## config.mk

```make
export PLATFORM = ihp-sg13g2
export DESIGN_NAME = prog_loader
export DESIGN_NICKNAME = d
export VERILOG_FILES = /design/src/rtl/prog_loader_pkg.sv /design/src/rtl/prog_loader.sv
export SDC_FILE = /design/constraint.sdc
export NUM_CORES = 1
export LEC_CHECK = 0
export BUFFER_PORTS_ARGS = -buffer_cell sg13g2_buf_2
export CAP_MARGIN = 20
export CORE_MARGIN = 20
export CORE_UTILIZATION = 40
export CTS_CLUSTER_SIZE = 6
export DETAILED_ROUTE_END_ITERATION = 7
export GPL_ROUTABILITY_DRIVEN = 1
export GPL_TIMING_DRIVEN = 0
export PLACE_DENSITY = 0.67
export RECOVER_POWER = 50
export SLEW_MARGIN = 20
export SYNTH_ARGS = -nofsm -noshare
export SYNTH_HDL_FRONTEND = slang
export SYNTH_SLANG_ARGS = --single-unit
```

## constraint.sdc

```tcl
create_clock -name clk -period 1.4 [get_ports clk]
set_clock_uncertainty 0.2 [all_clocks]
set_input_delay 0.14 -clock clk [delete_from_list [all_inputs] [get_ports clk]]
set_output_delay 0.14 -clock clk [all_outputs]
set_load 0.05 [all_outputs]
```

## src/rtl/prog_loader_pkg.sv

```systemverilog
// Shared types and sizing for the byte-stream program loader.
package prog_loader_pkg;

   localparam int BYTE_W      = 8;
   localparam int INSTR_W     = 16;
   localparam int IMEM_ADDR_W = 8;
   localparam int MAX_WORDS   = 256;
   localparam int CNT_W       = $clog2(MAX_WORDS) + 1;

   typedef enum logic [2:0] {
      IDLE,
      HDR,
      HI,
      LO,
      WRITE,
      CSUM,
      DONE,
      ERR
   } state_t;

endpackage

```

## src/rtl/prog_loader.sv

```systemverilog
// Loads a framed byte stream (count, high/low instruction bytes, XOR checksum)
// into instruction memory and holds the CPU in reset until a clean load.
module prog_loader
   import prog_loader_pkg::*;
#(
   parameter bit                     CHECK_EN      = 1'b1,
   parameter logic [IMEM_ADDR_W-1:0] BASE_ADDR     = 8'h00,
   parameter bit                     HOLD_ON_RESET = 1'b1
) (
   input  logic                   clk,
   input  logic                   reset,
   input  logic                   start,
   input  logic [BYTE_W-1:0]      rx_data,
   input  logic                   rx_valid,
   output logic                   rx_ready,
   output logic                   imem_we,
   output logic [IMEM_ADDR_W-1:0] imem_addr,
   output logic [INSTR_W-1:0]     imem_wdata,
   output logic                   cpu_hold,
   output logic                   busy,
   output logic                   done,
   output logic                   err
);

   state_t                 state;
   logic [IMEM_ADDR_W-1:0] addr;
   logic [INSTR_W-1:0]     wdata;
   logic [CNT_W-1:0]       remaining;
   logic [BYTE_W-1:0]      csum;
   logic                   accept;

   // Handshake and status outputs decode the state only, never rx_valid.
   assign rx_ready   = (state == HDR) || (state == HI) || (state == LO) || (state == CSUM);
   assign busy       = (state == HDR) || (state == HI) || (state == LO) ||
                       (state == WRITE) || (state == CSUM);
   assign imem_we    = (state == WRITE);
   assign imem_addr  = addr;
   assign imem_wdata = wdata;
   assign accept     = rx_valid && rx_ready;

   always_ff @(posedge clk) begin
      if (reset) begin
         state     <= IDLE;
         addr      <= BASE_ADDR;
         wdata     <= '0;
         remaining <= '0;
         csum      <= '0;
         cpu_hold  <= HOLD_ON_RESET;
         done      <= 1'b0;
         err       <= 1'b0;
      end else begin
         case (state)
            IDLE, DONE, ERR: begin
               if (start) begin
                  state    <= HDR;
                  addr     <= BASE_ADDR;
                  csum     <= '0;
                  done     <= 1'b0;
                  err      <= 1'b0;
                  cpu_hold <= 1'b1;
               end
            end
            HDR: begin
               if (accept) begin
                  // A zero count byte encodes the maximum load size.
                  remaining <= (rx_data == '0) ? CNT_W'(MAX_WORDS) : CNT_W'(rx_data);
                  csum      <= csum ^ rx_data;
                  state     <= HI;
               end
            end
            HI: begin
               if (accept) begin
                  wdata[15:8] <= rx_data;
                  csum        <= csum ^ rx_data;
                  state       <= LO;
               end
            end
            LO: begin
               if (accept) begin
                  wdata[7:0] <= rx_data;
                  csum       <= csum ^ rx_data;
                  state      <= WRITE;
               end
            end
            WRITE: begin
               addr      <= addr + 1'b1;
               remaining <= remaining - 1'b1;
               if (remaining == CNT_W'(1)) begin
                  if (CHECK_EN) begin
                     state <= CSUM;
                  end else begin
                     state    <= DONE;
                     done     <= 1'b1;
                     cpu_hold <= 1'b0;
                  end
               end else begin
                  state <= HI;
               end
            end
            CSUM: begin
               if (accept) begin
                  if (rx_data == csum) begin
                     state    <= DONE;
                     done     <= 1'b1;
                     cpu_hold <= 1'b0;
                  end else begin
                     state <= ERR;
                     err   <= 1'b1;
                  end
               end
            end
            default: state <= IDLE;
         endcase
      end
   end

endmodule

```

## ihp-sg13g2_excerpts/config.mk

```make
# From ihp-sg13g2/config.mk (excerpt)
# The design's config.mk overrides what is set with ?=.
export DONT_USE_CELLS += \
sg13g2_lgcp_1 \
sg13g2_sighold \
sg13g2_slgcp_1 \
sg13g2_dfrbp_2
export CORE_MARGIN ?= 17.5
export PLACE_DENSITY ?= 0.65
export MIN_ROUTING_LAYER    ?= Metal2
export MAX_ROUTING_LAYER    ?= Metal5
```

## ihp-sg13g2_excerpts/tech.lef

```lef
# From ihp-sg13g2/lef/sg13g2_tech.lef (excerpt)
LAYER Metal1
  TYPE ROUTING ;
  DIRECTION HORIZONTAL ;
  PITCH 0.42 ;
  WIDTH 0.16 ;
END Metal1
LAYER Metal2
  TYPE ROUTING ;
  DIRECTION VERTICAL ;
  PITCH 0.48 ;
  WIDTH 0.20 ;
END Metal2
LAYER Metal3
  TYPE ROUTING ;
  DIRECTION HORIZONTAL ;
  PITCH 0.42 ;
  WIDTH 0.20 ;
END Metal3
LAYER Metal4
  TYPE ROUTING ;
  DIRECTION VERTICAL ;
  PITCH 0.48 ;
  WIDTH 0.20 ;
END Metal4
LAYER Metal5
  TYPE ROUTING ;
  DIRECTION HORIZONTAL ;
  PITCH 0.42 ;
  WIDTH 0.20 ;
END Metal5
# From ihp-sg13g2/lef/sg13g2_stdcell.lef (excerpt)
SITE CoreSite
  CLASS CORE ;
  SIZE 0.48 BY 3.78 ;
END CoreSite
```

## ihp-sg13g2_excerpts/setRC.tcl

```tcl
# From ihp-sg13g2/setRC.tcl (excerpt)
# kohm/um and pF/um, for estimates until the routed wires are extracted.
set_layer_rc -layer Metal2 -resistance 2.53519E-03 -capacitance 1.69121E-04
set_layer_rc -layer Metal3 -resistance 1.54329E-03 -capacitance 1.82832E-04
set_layer_rc -layer Metal4 -resistance 6.31424E-04 -capacitance 1.66454E-04
set_layer_rc -layer Metal5 -resistance 6.84051E-04 -capacitance 8.57431E-05
set_wire_rc -signal -resistance 2.07259E-03 -capacitance 1.73072E-04
set_wire_rc -clock -resistance 2.48603E-03 -capacitance 1.44812E-04
```

## ihp-sg13g2_excerpts/cells.lib

```liberty
/* Parts of the Liberty data used for synthesis and timing (excerpt, values as in the source). It
   holds, for a selection of cell families, the type with the most instances after synthesis of run
   1. It also covers part of the worst setup path after synthesis of run 1. Some of that path's arcs
   have their delay table, in full. The other tables are samples, cut to their first index points.
   Other cells, attributes and tables are omitted. */
/* ihp-sg13g2/lib/sg13g2_stdcell_typ_1p20V_25C.lib */
library (sg13g2_stdcell_typ_1p20V_25C) {
  delay_model : table_lookup;
  capacitive_load_unit (1,pf);
  leakage_power_unit : "1pW";
  time_unit : "1ns";
  voltage_unit : "1V";
  input_threshold_pct_fall : 50;
  input_threshold_pct_rise : 50;
  nom_temperature : 25;
  nom_voltage : 1.2;
  output_threshold_pct_fall : 50;
  output_threshold_pct_rise : 50;
  slew_lower_threshold_pct_fall : 20;
  slew_lower_threshold_pct_rise : 20;
  slew_upper_threshold_pct_fall : 80;
  slew_upper_threshold_pct_rise : 80;
  operating_conditions (sg13g2_stdcell_typ_1p20V_25C) {
    process : 1;
    temperature : 25;
    voltage : 1.2;
  }
  power_lut_template (POWER_7x7ds1) {
    variable_1 : input_transition_time;
    variable_2 : total_output_net_capacitance;
  }
  lu_table_template (TIMING_DELAY_7x7ds1) {
    variable_1 : input_net_transition;
    variable_2 : total_output_net_capacitance;
  }
  power_lut_template (passive_POWER_7x1ds1) {
    variable_1 : input_transition_time;
  }
  cell (sg13g2_a21oi_1) {
    area : 9.072;
    cell_leakage_power : 114.477;
    pin (Y) {
      direction : "output";
      function : "!((A1*A2)+B1)";
      internal_power () {
        related_pin : "B1";
        rise_power (POWER_7x7ds1) {
          index_1 ("0.0186, 0.0966, 0.174");
          index_2 ("0.001, 0.0234");
          values ( \
            "0.00220478, 0.00264468", \
            "0.00214634, 0.00240001", \
            "0.00229774, 0.00232475" \
          );
        }
      }
    }
    pin (A1) {
      direction : "input";
      capacitance : 0.00301392;
    }
    pin (A2) {
      direction : "input";
      capacitance : 0.00304949;
    }
    pin (B1) {
      direction : "input";
      capacitance : 0.00287829;
    }
  }
  cell (sg13g2_and2_1) {
    area : 9.072;
    pin (X) {
      direction : "output";
      function : "(A*B)";
      timing () {
        related_pin : "B";
        timing_sense : positive_unate;
        timing_type : combinational;
        cell_rise (TIMING_DELAY_7x7ds1) {
          index_1 ("0.0186, 0.0966, 0.174, 0.3294, 0.6408, 1.263, 2.5074");
          index_2 ("0.001, 0.0234, 0.039, 0.0648, 0.108, 0.18, 0.3");
          values ( \
            "0.0708644, 0.139707, 0.183297, 0.254913, 0.374553, 0.573992, 0.906072", \
            "0.101782, 0.171414, 0.21506, 0.286705, 0.406499, 0.60576, 0.938076", \
            "0.12286, 0.19369, 0.237393, 0.309169, 0.428788, 0.628273, 0.960245", \
            "0.153264, 0.226618, 0.270243, 0.341977, 0.461873, 0.661303, 0.993491", \
            "0.194895, 0.275986, 0.319144, 0.390797, 0.510158, 0.709518, 1.04161", \
            "0.249501, 0.343695, 0.388548, 0.460117, 0.57928, 0.778562, 1.11102", \
            "0.321032, 0.436225, 0.485923, 0.559083, 0.679413, 0.879465, 1.2122" \
          );
        }
      }
    }
    pin (A) {
      direction : "input";
      capacitance : 0.00254256;
    }
    pin (B) {
      direction : "input";
      capacitance : 0.00253612;
    }
  }
  cell (sg13g2_dfrbpq_1) {
    area : 48.9888;
    cell_leakage_power : 510.516;
    pin (Q) {
      direction : "output";
      function : "IQ";
      timing () {
        related_pin : "CLK";
        timing_sense : non_unate;
        timing_type : rising_edge;
        cell_rise (TIMING_DELAY_7x7ds1) {
          index_1 ("0.0186, 0.0966, 0.174, 0.3294, 0.6408, 1.263, 2.5074");
          index_2 ("0.001, 0.0234, 0.039, 0.0648, 0.108, 0.18, 0.3");
          values ( \
            "0.156312, 0.221556, 0.264872, 0.336742, 0.456284, 0.655461, 0.98727", \
            "0.193883, 0.259702, 0.303134, 0.374646, 0.494267, 0.693571, 1.02603", \
            "0.219552, 0.28525, 0.328671, 0.400172, 0.519756, 0.718981, 1.05283", \
            "0.258003, 0.323679, 0.367198, 0.438686, 0.558207, 0.75734, 1.0894", \
            "0.313349, 0.378983, 0.422406, 0.494019, 0.613563, 0.812697, 1.14462", \
            "0.389671, 0.455303, 0.498808, 0.570266, 0.689911, 0.889149, 1.22102", \
            "0.492522, 0.55849, 0.601935, 0.673454, 0.793027, 0.992345, 1.32417" \
          );
        }
      }
    }
    pin (CLK) {
      direction : "input";
      capacitance : 0.00276968;
      internal_power () {
        rise_power (passive_POWER_7x1ds1) {
          index_1 ("0.0186, 0.0966, 0.174");
          values ( \
            "0.0110468, 0.0106605, 0.0106869" \
          );
        }
      }
    }
    pin (D) {
      direction : "input";
      capacitance : 0.00141962;
    }
    pin (RESET_B) {
      direction : "input";
      capacitance : 0.00508666;
    }
    ff (IQ,IQN) {
      clear : "RESET_B'";
      clocked_on : "CLK";
      next_state : "D";
    }
  }
  cell (sg13g2_nand2_1) {
    area : 7.2576;
    cell_leakage_power : 81.2456;
    pin (Y) {
      direction : "output";
      function : "!(A*B)";
    }
    pin (A) {
      direction : "input";
      capacitance : 0.00288593;
    }
    pin (B) {
      direction : "input";
      capacitance : 0.00297812;
    }
  }
  cell (sg13g2_o21ai_1) {
    area : 9.072;
    cell_leakage_power : 126.64;
    pin (Y) {
      direction : "output";
      function : "!((A1+A2)*B1)";
    }
    pin (A1) {
      direction : "input";
      capacitance : 0.00337155;
    }
    pin (A2) {
      direction : "input";
      capacitance : 0.0033406;
    }
    pin (B1) {
      direction : "input";
      capacitance : 0.00320963;
    }
  }
}
```

# After elaboration in Yosys (flattened, before gate mapping)

Index checks and enable logic that the tools add are counted.

$add $sub $neg: 2
Multipliers: 0
Div/mod/pow operators: 0
Order comparisons: 0
Eq/ne operators: 17
Shift-type cells: 0
Muxes and demuxes: 26
Bitwise operators: 1
Reduce and logical (&&, ||, !) cells: 22

Operators with widths:

| kind                                                 | count |
|---|---|
| one-hot mux 8 bit (2 select lines)                   | 2 |
| two-way mux 3 bit                                    | 6 |
| two-way mux 9 bit                                    | 2 |
| one-hot mux 3 bit (6 select lines)                   | 1 |
| one-hot mux 9 bit (2 select lines)                   | 1 |
| two-way mux 8 bit                                    | 2 |
| equality test 3 bit (second input constant)          | 4 |
| != test 2 bit (second input constant)                | 6 |
| equality test 9 x 1 -> 1 bit (second input constant) | 1 |
| two-way mux 1 bit                                    | 9 |
| subtractor 9 x 1 -> 9 bit (second input constant)    | 1 |
| adder 8 x 1 -> 8 bit (second input constant)         | 1 |
| equality test 8 bit                                  | 1 |
| logical NOT 8 bit                                    | 1 |
| AND reduction 2 bit                                  | 4 |
| AND reduction 4 bit                                  | 2 |
| nonzero test 2 bit                                   | 4 |
| XOR 8 bit                                            | 1 |
| equality test 3 x 2 -> 1 bit (second input constant) | 2 |
| one-hot mux 1 bit (2 select lines)                   | 3 |
| OR reduction 3 bit                                   | 2 |
| logical OR 1 bit                                     | 5 |
| AND reduction 5 bit                                  | 1 |
| != test 2 x 1 -> 1 bit (second input constant)       | 2 |
| 4 further kinds                                      | 4 |

Register bits: 47
Bits in latches: 0
RAM bits: 0
ROM bits: 0
Output and inout port bits: 30
Logic and storage cells: 77
Memories: 0

# Longest topological paths before layout

Gate-level depths: netlist of run 1.

Depth after elaboration: 7
Mapped depth: 8
Depth with buffers taken out: 6

# Worst setup path after synthesis of run 1

No wires, ideal clock.

Path kind: reg2reg
From: register addr[2], in the netlist imem_addr[2]
To: register addr[7], in the netlist imem_addr[7]
Library setup time: 0.126 ns
Arrival time: 1.004 ns
Required time: 1.074 ns
Setup slack: 0.070 ns
Stages on the path, launching flop included: 6
Path buffers: 0
Cell sequence: dfrbpq_1 -> and4_1 -> and3_1 -> and2_1 -> nand3b_1 -> a21oi_1

Word-level cells in the longest chain between the ends: 2

Ends and longest elaborated chain:

| what                               | RTL line          | source |
|---|---|---|
| from (decl)                        | prog_loader.sv:26 | `logic [IMEM_ADDR_W-1:0] addr;` |
| from (signal assigned)             | prog_loader.sv:86 | `addr <= addr + 1'b1;` |
| adder 8 x 1 -> 8 bit               | prog_loader.sv:86 |  |
| one-hot mux 8 bit (2 select lines) | prog_loader.sv:52 | `case (state)` |

No other way between the ends.
A chain may end at the register's enable or synchronous reset.

# Worst setup path in the final report of run 1

From: input port rx_data[3]
To: register cpu_hold

Word-level cells in the longest chain between the ends: 3

Ends and longest elaborated chain:

| what                                    | RTL line           | source |
|---|---|---|
| from (decl)                             | prog_loader.sv:13  | `input logic [BYTE_W-1:0] rx_data,` |
| equality test 8 bit                     | prog_loader.sv:102 | `if (rx_data == csum) begin` |
| != test 2 x 1 -> 1 bit (no source line) | -                  |  |
| AND reduction 4 bit (no source line)    | -                  |  |
| to (signal assigned)                    | prog_loader.sv:60  | `cpu_hold <= 1'b1;` |
| to (signal assigned)                    | prog_loader.sv:94  | `cpu_hold <= 1'b0;` |
| to (signal assigned)                    | prog_loader.sv:105 | `cpu_hold <= 1'b0;` |
| to (decl)                               | prog_loader.sv:19  | `output logic cpu_hold,` |

No other way between the ends.

# Cells and area after synthesis of run 1, for the excerpt's cell types

Instances and area:

| cell type        | count | total area (µm²) |
|---|---|---|
| dfrbpq_1         | 47    | 2,302.5 |
| a21oi_1          | 38    | 344.7 |
| nand2_1          | 32    | 232.2 |
| o21ai_1          | 23    | 208.7 |
| and2_1           | 13    | 117.9 |
| other types (28) | 135   | 1,411.4 |
| all cells        | 288   | 4,617.4 |

# Cell delays on the worst setup path before layout of run 1

No wires, ideal clock.

Path kind: reg2reg
Launch clock arrival: 0.0000 ns

Arc by arc:

| cell type | timing arc | edges        | input transition (ns) | load (pF) | cell delay (ns) | arrival at the output (ns) |
|---|---|---|---|---|---|---|
| dfrbpq_1  | CLK -> Q   | rise -> rise | 0.0000                | 0.0644    | 0.3265          | 0.3265 |
| and4_1    | C -> X     | rise -> rise | 0.2673                | 0.0149    | 0.2597          | 0.5862 |
| and3_1    | C -> X     | rise -> rise | 0.0888                | 0.0087    | 0.1551          | 0.7413 |
| and2_1    | B -> X     | rise -> rise | 0.0599                | 0.0062    | 0.1035          | 0.8448 |
| nand3b_1  | C -> Y     | rise -> fall | 0.0398                | 0.0030    | 0.0793          | 0.9241 |
| a21oi_1   | A2 -> Y    | fall -> rise | 0.0816                | 0.0014    | 0.0802          | 1.0043 |

Arrival time: 1.0043 ns
Required time: 1.0738 ns
Setup slack: 0.0696 ns

==> results of run 1 <==
layout make-up:
| type | instances | area share |
|---|---|---|
| flip-flops and latches | 47 | 0.3986 |
| repair buffers | 69 | 0.1145 |
| inverters | 11 | 0.01129 |
| plain buffers | 13 | 0.02320 |
| clock buffers | 9 | 0.02258 |
| clock inverters | 1 | 0.0009407 |
| multi-input cells | 216 | 0.3700 |
| tie cells | 47 | 0.05895 |
layout by cell type, fill, tap and decap left out:
master	instances
inv_4	1
tiehi	47
dfrbpq_2	2
buf_1	46
buf_8	3
o21ai_1	23
inv_1	11
nor4_1	4
dfrbpq_1	45
nor2b_2	1
nor2_1	19
dlygate4sd3_1	9
a221oi_1	1
or2_1	3
nand4_1	4
nor2b_1	15
nand2b_1	3
a22oi_1	6
nand2_1	31
xnor2_1	1
a21oi_1	38
buf_4	14
buf_2	19
and3_1	1
a21o_1	2
mux2_1	13
or3_1	1
nand3_1	9
nand3b_1	5
nor2_2	3
and4_1	3
nor3_1	7
nor4_2	1
nor3_2	5
nand2_2	3
and2_1	13
xor2_1	1
per-stage QoR:
stage	utilization	total power [mW]	cells
after global placement	0.4865	2.240	374
after floorplan	-	2.148	334
final	0.5296	2.800	413
after detailed placement	0.4938	2.251	385
after CTS	0.5243	2.803	408
after global routing	0.5296	2.905	413
worst paths after layout:
| check | startpoint | endpoint | slack (ps) | cells after the start |
|---|---|---|---|---|
| setup / recovery | rx_data[3] | cpu_hold$_SDFFE_PP1P_ | 50 | 7 |
| hold reg to reg | done$_SDFFE_PP0P_ | done$_SDFFE_PP0P_ | 90 | 2 |
| setup reg to reg | state[2]$_SDFFE_PP0P_ | remaining[0]$_SDFFE_PP0P_ | 90 | 7 |
| hold / removal | rx_valid | state[2]$_SDFFE_PP0P_ | 60 | 5 |
what timing repair did:
item / 4_1_cts / 5_1_grt
setup endpoints to repair: 17 / 33
pin swaps: 3 / 3
resized for setup: 5 / 16
endpoints found under the hold margin: 16 / 0
setup buffers: 4 / 5
hold buffers: 9 / 0
logic make-up (layout without fill, tap and decap cells):
| kind of cell | after synthesis | after routing | share of synthesized area |
|---|---|---|---|
| flip-flops | 47 | 47 | 0.4986 |
| other | 1 | 47 | 0.001572 |
| AO/OA/AOI/OAI | 70 | 70 | 0.1426 |
| buffers and inverters | 24 | 103 | 0.04244 |
| XOR/XNOR | 2 | 2 | 0.006287 |
| multiplexers | 13 | 13 | 0.05108 |
| AND/OR/NAND/NOR | 131 | 131 | 0.2574 |
state kept, by name (all words and copies together), names as in the netlist:
| signal | cells |
|---|---|
| csum | 8 |
| done | 1 |
| remaining | 9 |
| imem_wdata | 16 |
| imem_addr | 8 |
| err | 1 |
| state | 3 |
| cpu_hold | 1 |
routing by layer:
metal / part of all wire / wire length [um]
Metal2: 0.55 / 5114
Metal5: 0 / 0
Metal4: 0.035 / 328
Metal3: 0.42 / 3928
critical path, cell delays in order:
cell           delay, ps
dlygate4sd3_1        360
buf_2                120
nor2b_1              100
nor4_1               150
and4_1               200
nand2_1               80
a21o_1               120
power by group through the flow:
stage	registers, mW	clock network [mW]	logic (mW)
CTS	1.89	0.555	0.355
detailed placement	1.92	0	0.332
global placement	1.92	0	0.323
floorplan	1.93	0	0.215
finish	1.89	0.536	0.370
global route	1.90	0.604	0.406
==> metrics.md, run 1 <==
| Metric | Value |
|---|---|
| Remaining Overflow, GRT | 0 |
| Final Hold Fails | 0 |
| Worst min-delay path category | in -> reg |
| Core ar. | 10,920 um^2 |
| 1st-pass router iterations | 4 |
| Fillcell total | 646 |
| Worst Path Arrival | 1270 ps |
| CP Capture Type | register |
| RSZ-0062 raised after global routing | false |
| First-pass GRT wire length | 14,700 um |
| Remaining DRCs | 0 |
| Avg WL per Cell | 22.69 um |
| Slew Limit Fails | 0 |
| Clk sinks | 47 |
| Most frequent cell after synthesis | dfrbpq_1 |
| Max-cap violation count | 0 |
| Number of global-route vias before repair | 2,285 |
| Clock transition at path regs | 50 ps |
| Synth Flop Type | dfrbpq_1 |
| Yosys top cell by area | dfrbpq_1 |
| FMAX | 740.1 MHz |
| Setup TNS | 0 ps |
| Area of the die | 21,740 um^2 |
| Clk buf depth | 2 |
| Register area | 2306 um^2 |
| Synth Register Bits | 47 |
| CP required | 1320 ps |
| Root Buffer | buf_4 |
| Post-Place Worst Slack | -166.5 ps |
| Final worst setup slack | 48.82 ps |
| Crit-path max FO | 6 |
| # setup viols final | 0 |
| Area Overhead vs Synth | 25.30% |
| Sw power | 0.5447 mW |
| Share of cells above drive strength 1 | 0.1259 |
| Sw Share | 0.1945 |
| Antenna diodes | 0 |
| Antenna violations before repair | 0 |
| Cell count after synthesis | 288 |
| Die extent in x | 147.4 um |
| DP Wirelength | 7049 um |
| GRT Max-Usage Layer | Metal2 |
| Synth Cell Area | 4618 um^2 |
| Dominant cells by area after synthesis | dfrbpq_1 (50%), a21oi_1 (7.5%), mux2_1 (5.1%), nand2_1 (5.0%), o21ai_1 (4.5%) |
| Drt total wl | 9371 um |
| Pin count of the biggest net entering global routing | 9 |
| Area of the multi-input gates | 2141 um^2 |
| Lkg Pwr | 343.6 nW |
| Well Taps | 0 |
| Gr usage total | 0.06029 |
| GP Congestion | 0.4909 |
| Io pins | 42 |
| Yosys warns | 1 |
| Register area share after synthesis | 0.4986 |
| Max-fanout violation count | 0 |
| CP Class | in -> reg |
| Via count | 2,273 |
| GR Layer Usage Metal4 | 0 |
| H-tree depth | 3 |
| Post-route cell area | 5786 um^2 |
| Crit start category | input port |
| CTS tree | built |
| Final nets | 426 |
| Fin crit share | 0.9651 |
| Syn avg cell area | 16.03 um^2 |
| Port bufs | 40 |
| Reg power frac | 0.677 |
| Initial DRC count | 91 |
| Initial Util | 0.4227 |
| Worst-Margin Slew | 235.3 ps |
| Final ANT Viol Nets | 0 |
| Grt Metal3 use | 0.09291 |
| Min Hold Slack | 60.12 ps |
| Synth unique cells | 33 |
| Cell Area, Placed | 5394 um^2 |
| Via-to-Cell Ratio | 5.504 |
| Max_slew headroom | 0.9062 |
| Clock power frac | 0.191 |
| Die Y | 147.4 um |
| Comb power frac | 0.132 |
| Maximum vdd drop | 0.004406 V |
| Cell Int Power | 2.255 mW |
| CTS Buf Count | 9 |
| Std cell rows | 27 |
| Status | finished, final reports clean |
| Clock latency on the worst-skew pair | 230 ps |
| Synth top area share | 0.4986 |
| Most frequent cells after synthesis | dfrbpq_1 (47), a21oi_1 (38), nand2_1 (32) |
| Global routing usage on Metal2 | 0.1560 |
| Min Tclk post-route | 1351 ps |
| Power per cell area | 484.0 nW/um^2 |
(Power assumes the default switching activity.)
==> run 2, diff against run 1 <==
--- a/config.mk
+++ b/config.mk
@@ -5,7 +5,7 @@
 export SDC_FILE = /design/constraint.sdc
 export NUM_CORES = 1
 export LEC_CHECK = 0
-export BUFFER_PORTS_ARGS = -buffer_cell sg13g2_buf_2
+export BUFFER_PORTS_ARGS = -buffer_cell sg13g2_buf_1
 export CAP_MARGIN = 20
 export CORE_MARGIN = 20
 export CORE_UTILIZATION = 40
==> metrics.md, run 2 (synthesis gave the netlist of run 1 again) <==
| Metric | Value |
|---|---|
| Antenna diodes | 0 (unchanged) |
| Max-cap violation count | 0 (unchanged) |
| Cells along the critical path | dlygate4sd3_1 > buf_1 > nor2b_1 > nor3_1 > and4_1 > nand2_1 > a21o_1 |
| 1st-pass router iterations | 4 (unchanged) |
| Remaining DRCs | 0 (unchanged) |
| Via count | 2,261 (-0.53%) |
| Most frequent cells in the layout | buf_1 (50), tiehi (47), dfrbpq_1 (46) |
| Lkg Pwr | 341.1 nW (-0.73%) |
| GP Congestion | 0.4907 (about the same) |
| Pwr Total | 2.800 mW (about the same) |
| Final nets | 419 (-1.6%) |
| Final Instance Count excl. Fillers | 406 (-1.7%) |
| Failing checks | negative hold slack |
| Clk sinks | 47 (unchanged) |
| # setup viols final | 0 (unchanged) |
| Worst-Margin Slew | 330.5 ps (+95.23 ps) |
| CP Class | in -> reg |
| Maximum vdd drop | 0.004393 V (-0.30%) |
| Worst min-delay path category | in -> reg |
| Die Y | 147.4 um (unchanged) |
| WL Metal4 | 237 um (-28%) |
| Area Overhead vs Synth | 22.99% |
| H-tree depth | 3 (unchanged) |
| Via-to-Cell Ratio | 5.569 (+1.2%) |
| Fin crit share | 0.9495 (-0.01558) |
| Final Hold Fails | 1 (+1) |
| Final core occ | 0.5198 (-0.009799) |
| Port bufs | 40 (unchanged) |
| Post-Place Worst Slack | -154.5 ps (+11.91 ps) |
| Worst Path Arrival | 1250 ps (-20 ps) |
| Root Buffer | buf_4 |
| Crit Reg-Reg Endpoint | remaining[0]$_SDFFE_PP0P_ |
| FMAX | 752.2 MHz (+1.6%) |
| Area of the die | 21,740 um^2 (unchanged) |
| Clk buf depth | 2 (unchanged) |
| Die extent in x | 147.4 um (unchanged) |
| Initial DRC count | 106 (+16%) |
| Core ar. | 10,920 um^2 (unchanged) |
| Antenna violations before repair | 0 (unchanged) |
| Min Tclk post-route | 1329 ps (-21.82 ps) |
| Drt total wl | 9590 um (+2.3%) |
| Io pins | 42 (unchanged) |
| Area of the multi-input gates | 2112 um^2 (-1.4%) |
| Slew Limit Fails | 0 (unchanged) |
| Power per cell area | 493.1 nW/um^2 (+1.9%) |
| Share of cells above drive strength 1 | 0.08867 (-0.03724) |
| Max-fanout violation count | 0 (unchanged) |
| Final ANT Viol Nets | 0 (unchanged) |
| Status | finished with violations |
| Worst hold path cell count | 3 (-2) |
| Critical Path Slowest Stage Cell | dlygate4sd3_1 |
| Well Taps | 0 (unchanged) |
| Crit-path max FO | 6 (unchanged) |
| Clock transition at path regs | 50 ps (about the same) |
| Final worst setup slack | 70.64 ps (+21.82 ps) |
| Worst path max stage delay | 360 ps (about the same) |
| Metal3 routed WL | 3950 um (+0.56%) |
| CTS Buf Count | 9 (unchanged) |
| Remaining Overflow, GRT | 0 (unchanged) |
| CP required | 1320 ps (about the same) |
| Clock latency on the worst-skew pair | 240 ps (about the same) |
| Max_slew headroom | 0.8682 (-0.03798) |
| Metal2 Wirelength | 5379 um (+5.2%) |
| Max FFs per register | 16 (unchanged) |
| Pin count of the biggest net entering global routing | 9 (unchanged) |
| Register area | 2304 um^2 (about the same) |
| First-pass GRT wire length | 15,440 um (+5.0%) |
| Initial Util | 0.4227 (unchanged) |
| Number of global-route vias before repair | 2,412 (+5.6%) |
| Commonest non-fill, non-tap cell in the layout | buf_1 |
| Placed Cells incl. Taps | 385 (unchanged) |
| Fillcell total | 673 (+4.2%) |
| Min-delay src | rx_data[1] |
| Worst R2R Path Depth | 7 (unchanged) |
| Avg WL per Cell | 23.62 um (+4.1%) |
| CP Capture Type | register |
| Crit start category | input port |
| Gr usage total | 0.06349 (+0.003195) |
| Hold EP | imem_wdata[1]$_SDFFE_PP0P_ |
| Std cell rows | 27 (unchanged) |
| Flop2flop setup slack | 70 ps (-20 ps) |
| Min Hold Slack | -0.7087 ps (-60.83 ps) |
| DP Wirelength | 7130 um (+1.2%) |
| Critical R2R Launch | state[2]$_SDFFE_PP0P_ |
| CTS tree | built |
[run 2: cell types whose count changed in the layout (fill, tap and decap cells not counted), sizes merged]
cell and delta:
dlygate4sd2 +2, dlygate4sd3 -3, buf -6
[run 2: final cells by class]
class                           instances  area share
Sequential cell                        47      0.4058
Multi-Input combinational cell        216      0.3719
Timing Repair Buffer                   62      0.1032
Tie cell                               47     0.06006
Buffer                                 13     0.02364
Clock buffer                            9     0.02300
Inverter                               11     0.01150
Clock inverter                          1   0.0009585
[run 2: how the worst max path moves through the flow]
stage,start,endpoint,slack (ps),cells after the start
6_report,rx_data[5],cpu_hold$_SDFFE_PP1P_,70,7
5_1_grt,state[1]$_SDFFE_PP0P_,imem_wdata[10]$_SDFFE_PP0P_,-6,6
4_1_cts,state[0]$_SDFFE_PP0P_,state[0]$_SDFFE_PP0P_,10,10
3_5_place_dp,state[0]$_SDFFE_PP0P_,state[0]$_SDFFE_PP0P_,-150,10
3_3_place_gp,state[1]$_SDFFE_PP0P_,remaining[8]$_SDFFE_PP0P_,0.6,6
2_1_floorplan,imem_addr[2]$_SDFFE_PP0P_,imem_addr[7]$_SDFFE_PP0P_,70,5
[run 2: per-stage QoR]
stage                     cell area, um^2  TNS [ps]
after global routing                 5679    -12.86
after detailed placement             5322     -1063
after global placement               5242         0
final                                5679         0
after CTS                            5652         0
after floorplan                      4952         0
[run 2: routing by layer]
layer,track usage,up-vias,share of wire
Metal5,0,-,0.0024
Metal4,0,2,0.025
Metal3,0.09762,42,0.41
Metal2,0.1646,991,0.56
Metal1,-,1226,-
[run 2: worst max-delay path: cells and delay by family]
kind                   cells  cell delay [ps]
AOI/OAI and AO/OA          1              120
buffers and inverters      2              480
and+or+nand+nor            4              520
[run 2: where the power goes]
| group | internal, mW | total, mW | switching [mW] |
|---|---|---|---|
| registers | 1.87 | 1.89 | 0.0232 |
| logic | 0.135 | 0.360 | 0.224 |
| clock network | 0.239 | 0.547 | 0.308 |
| total | 2.24 | 2.80 | 0.555 |
[run 2: repair_timing]
action                     CTS  global route
setup buffers                4             1
setup endpoints to repair   18            32
hold endpoints to repair     9             0
pin swaps                    2             3
hold buffers                 8             0
gates resized for setup      8            11
==> run 3, diff against run 2 <==
--- a/config.mk
+++ b/config.mk
@@ -8,14 +8,15 @@
 export BUFFER_PORTS_ARGS = -buffer_cell sg13g2_buf_1
 export CAP_MARGIN = 20
 export CORE_MARGIN = 20
-export CORE_UTILIZATION = 40
+export CORE_UTILIZATION = 57
 export CTS_CLUSTER_SIZE = 6
 export DETAILED_ROUTE_END_ITERATION = 7
 export GPL_ROUTABILITY_DRIVEN = 1
 export GPL_TIMING_DRIVEN = 0
-export PLACE_DENSITY = 0.67
+export PLACE_DENSITY = 0.89
 export RECOVER_POWER = 50
 export SLEW_MARGIN = 20
 export SYNTH_ARGS = -nofsm -noshare
 export SYNTH_HDL_FRONTEND = slang
 export SYNTH_SLANG_ARGS = --single-unit
+export TNS_END_PERCENT = 50
==> metrics.md, run 3 (synthesis gave the netlist of run 1 again) <==
| Metric | Value |
|---|---|
| # setup viols final | 0 (unchanged) |
| CTS tree | built |
| Flop2flop setup slack | 50 ps (-20 ps) |
| Pwr Total | 2.792 mW (-0.28%) |
| Remaining DRCs | 0 (unchanged) |
| Slew Limit Fails | 0 (unchanged) |
| DP Wirelength | 7068 um (-0.87%) |
| Final nets | 421 (+0.48%) |
| Crit Reg-Reg Endpoint | remaining[4]$_SDFFE_PP0P_ |
| FMAX | 727.8 MHz (-3.2%) |
| Die extent in x | 130.0 um (-12%) |
| Drt total wl | 9608 um (+0.19%) |
| Cell count along the critical path | 7 (unchanged) |
| Metal3 routed WL | 3596 um (-9.0%) |
| Worst hold path cell count | 3 (unchanged) |
| GP Congestion | 0.4885 (-0.45%) |
| Fin crit share | 0.9814 (+0.03185) |
| CP Class | in -> reg |
| Sw power | 0.5468 mW (-1.5%) |
| CTS Buf Count | 9 (unchanged) |
| Commonest non-fill, non-tap cell in the layout | buf_1 |
| Clock power frac | 0.190 (-0.005) |
| Post-Place Worst Slack | -128.0 ps (+26.57 ps) |
| Cell Int Power | 2.245 mW (about the same) |
| Crit start category | input port |
| Port bufs | 40 (unchanged) |
| Area of the die | 16,900 um^2 (-22%) |
| Final ANT Viol Nets | 0 (unchanged) |
| Cells along the critical path | dlygate4sd3_1 > buf_1 > nor2b_1 > nor3_1 > and4_1 > nand2_1 > a21o_1 |
| Well Taps | 0 (unchanged) |
| Std cell rows | 23 (-15%) |
| Comb power frac | 0.131 (+0.003) |
| Clk buf depth | 2 (unchanged) |
| Worst R2R Path Depth | 8 (+1) |
| Max_slew headroom | 0.9089 (+0.04070) |
| Power per cell area | 490.0 nW/um^2 (-0.63%) |
| Lkg Pwr | 162.5 nW (-52%) |
| Critical Path Slowest Stage Cell | dlygate4sd3_1 |
| 1st-pass router iterations | 4 (unchanged) |
| Sw Share | 0.1958 (-0.002403) |
| Worst Path Arrival | 1290 ps (+40 ps) |
| Via count | 2,438 (+7.8%) |
| Status | finished, final reports clean |
| Clk sinks | 47 (unchanged) |
| Worst path max stage delay | 370 ps (about the same) |
| Worst-Margin Slew | 228.5 ps (-102.1 ps) |
| Avg WL per Cell | 23.55 um (-0.30%) |
| Max-fanout violation count | 0 (unchanged) |
| Share of cells above drive strength 1 | 0.09314 (+0.004467) |
| First-pass GRT wire length | 15,130 um (-2.0%) |
| Io pins | 42 (unchanged) |
| Final Hold Fails | 0 (-1) |
| Maximum vdd drop | 0.003507 V (-20%) |
| Number of global-route vias before repair | 2,381 (-1.3%) |
| Initial Util | 0.5917 (+0.1690) |
| H-tree depth | 3 (unchanged) |
| Initial DRC count | 176 (+66%) |
| Clock transition at path regs | 40 ps (about the same) |
| CP required | 1310 ps (about the same) |
| Min Tclk post-route | 1374 ps (+44.59 ps) |
| Max FFs per register | 16 (unchanged) |
| Root Buffer | buf_4 |
| Critical R2R Launch | state[0]$_SDFFE_PP0P_ |
| Crit path max-delay family | simple AND/OR/NAND/NOR gates |
| Area Overhead vs Synth | 23.42% |
| CP Capture Point | cpu_hold$_SDFFE_PP1P_ |
| Die Y | 130.0 um (-12%) |
| Remaining Overflow, GRT | 0 (unchanged) |
| Final worst setup slack | 26.04 ps (-44.59 ps) |
| Gr usage total | 0.07746 (+0.01397) |
| Max-cap violation count | 0 (unchanged) |
| Pin count of the biggest net entering global routing | 9 (unchanged) |
| Core ar. | 7804 um^2 (-29%) |
| Via-to-Cell Ratio | 5.975 (+7.3%) |
| CP bufs+invs | 2 (unchanged) |
| Antenna violations before repair | 0 (unchanged) |
| Crit-path max FO | 6 (unchanged) |
| CP Capture Type | register |
| Metal2 Wirelength | 5433 um (+1.0%) |
| Most frequent cells in the layout | buf_1 (52), tiehi (47), dfrbpq_1 (46) |
| Crit. Startpoint | rx_data[5] |
| Worst min-delay path category | in -> reg |
| WL Metal4 | 578 um (+140%) |
| Clock latency on the worst-skew pair | 230 ps (about the same) |
| Reg power frac | 0.679 (+0.003) |
| Antenna diodes | 0 (unchanged) |
[run 3: cell types whose count changed in the layout (fill, tap and decap cells not counted)]
cell           before  now
buf_1              50   52
dlygate4sd2_1       2    0
dlygate4sd3_1       6    8
nor2_1             21   19
nor2_2              1    3
buf_2               8    9
buf_4              15   14
[run 3: worst min path at each step]
stage | endpoint | from | slack [ps]
floorplan | imem_wdata[0]$_SDFFE_PP0P_ | rx_data[0] | 50
global placement | done$_SDFFE_PP0P_ | done$_SDFFE_PP0P_ | 80
detailed placement | done$_SDFFE_PP0P_ | done$_SDFFE_PP0P_ | 90
CTS | imem_wdata[1]$_SDFFE_PP0P_ | rx_data[1] | 10
global route | imem_wdata[1]$_SDFFE_PP0P_ | rx_data[1] | 9
finish | imem_wdata[1]$_SDFFE_PP0P_ | rx_data[1] | 10
[run 3: power groups by stage]
stage                     sequential [mW]  clock, mW  combinational (mW)
final                                1.90      0.530               0.367
after global routing                 1.90      0.579               0.395
after CTS                            1.89      0.539               0.350
after detailed placement             1.92          0               0.322
after global placement               1.92          0               0.308
after floorplan                      1.93          0               0.215
[run 3: worst reg2reg max path, stage by stage, from the launching register on]
cell	delay [ps]
dfrbpq_1	190
buf_8	90
nor2_2	80
buf_2	120
buf_1	120
nand3_1	160
nor2_2	110
nor3_1	60
nor4_1	100
[run 3: final cells by class]
type / count / area, um^2
Sequential cell: 47 / 2304
Clock buffer: 9 / 130.6
Fill cell: 356 / 2105
Clock inverter: 1 / 5.443
Inverter: 11 / 65.32
Buffer: 13 / 134.3
Multi-Input combinational cell: 216 / 2119
Timing Repair Buffer: 64 / 598.8
Tie cell: 47 / 341.1
[run 3: metrics by stage]
step                setup TNS (ps)  hold slack (ps)  instance area, um^2  std cells    util
floorplan                        0            45.76                 4952        334       -
global placement                 0            77.14                 5242        374  0.6717
detailed placement          -885.6            88.62                 5322        385  0.6819
CTS                              0            10.18                 5632        406  0.7217
global route                -74.48            8.833                 5699        408  0.7303
finish                           0            13.06                 5699        408  0.7303
[run 3: what timing repair did]
item,in CTS,in global routing
pin swaps,2,3
gates resized for setup,7,12
setup endpoints to repair,17,22
hold buffers,8,0
setup buffers,3,2
endpoints found under the hold margin,9,0
[run 3: layer usage]
metal / up-vias / part of all wire / track usage
Metal1: 1232 / - / -
Metal2: 1093 / 0.57 / 0.2184
Metal3: 113 / 0.37 / 0.1067
Metal4: 0 / 0.060 / 0
Metal5: - / 0 / 0
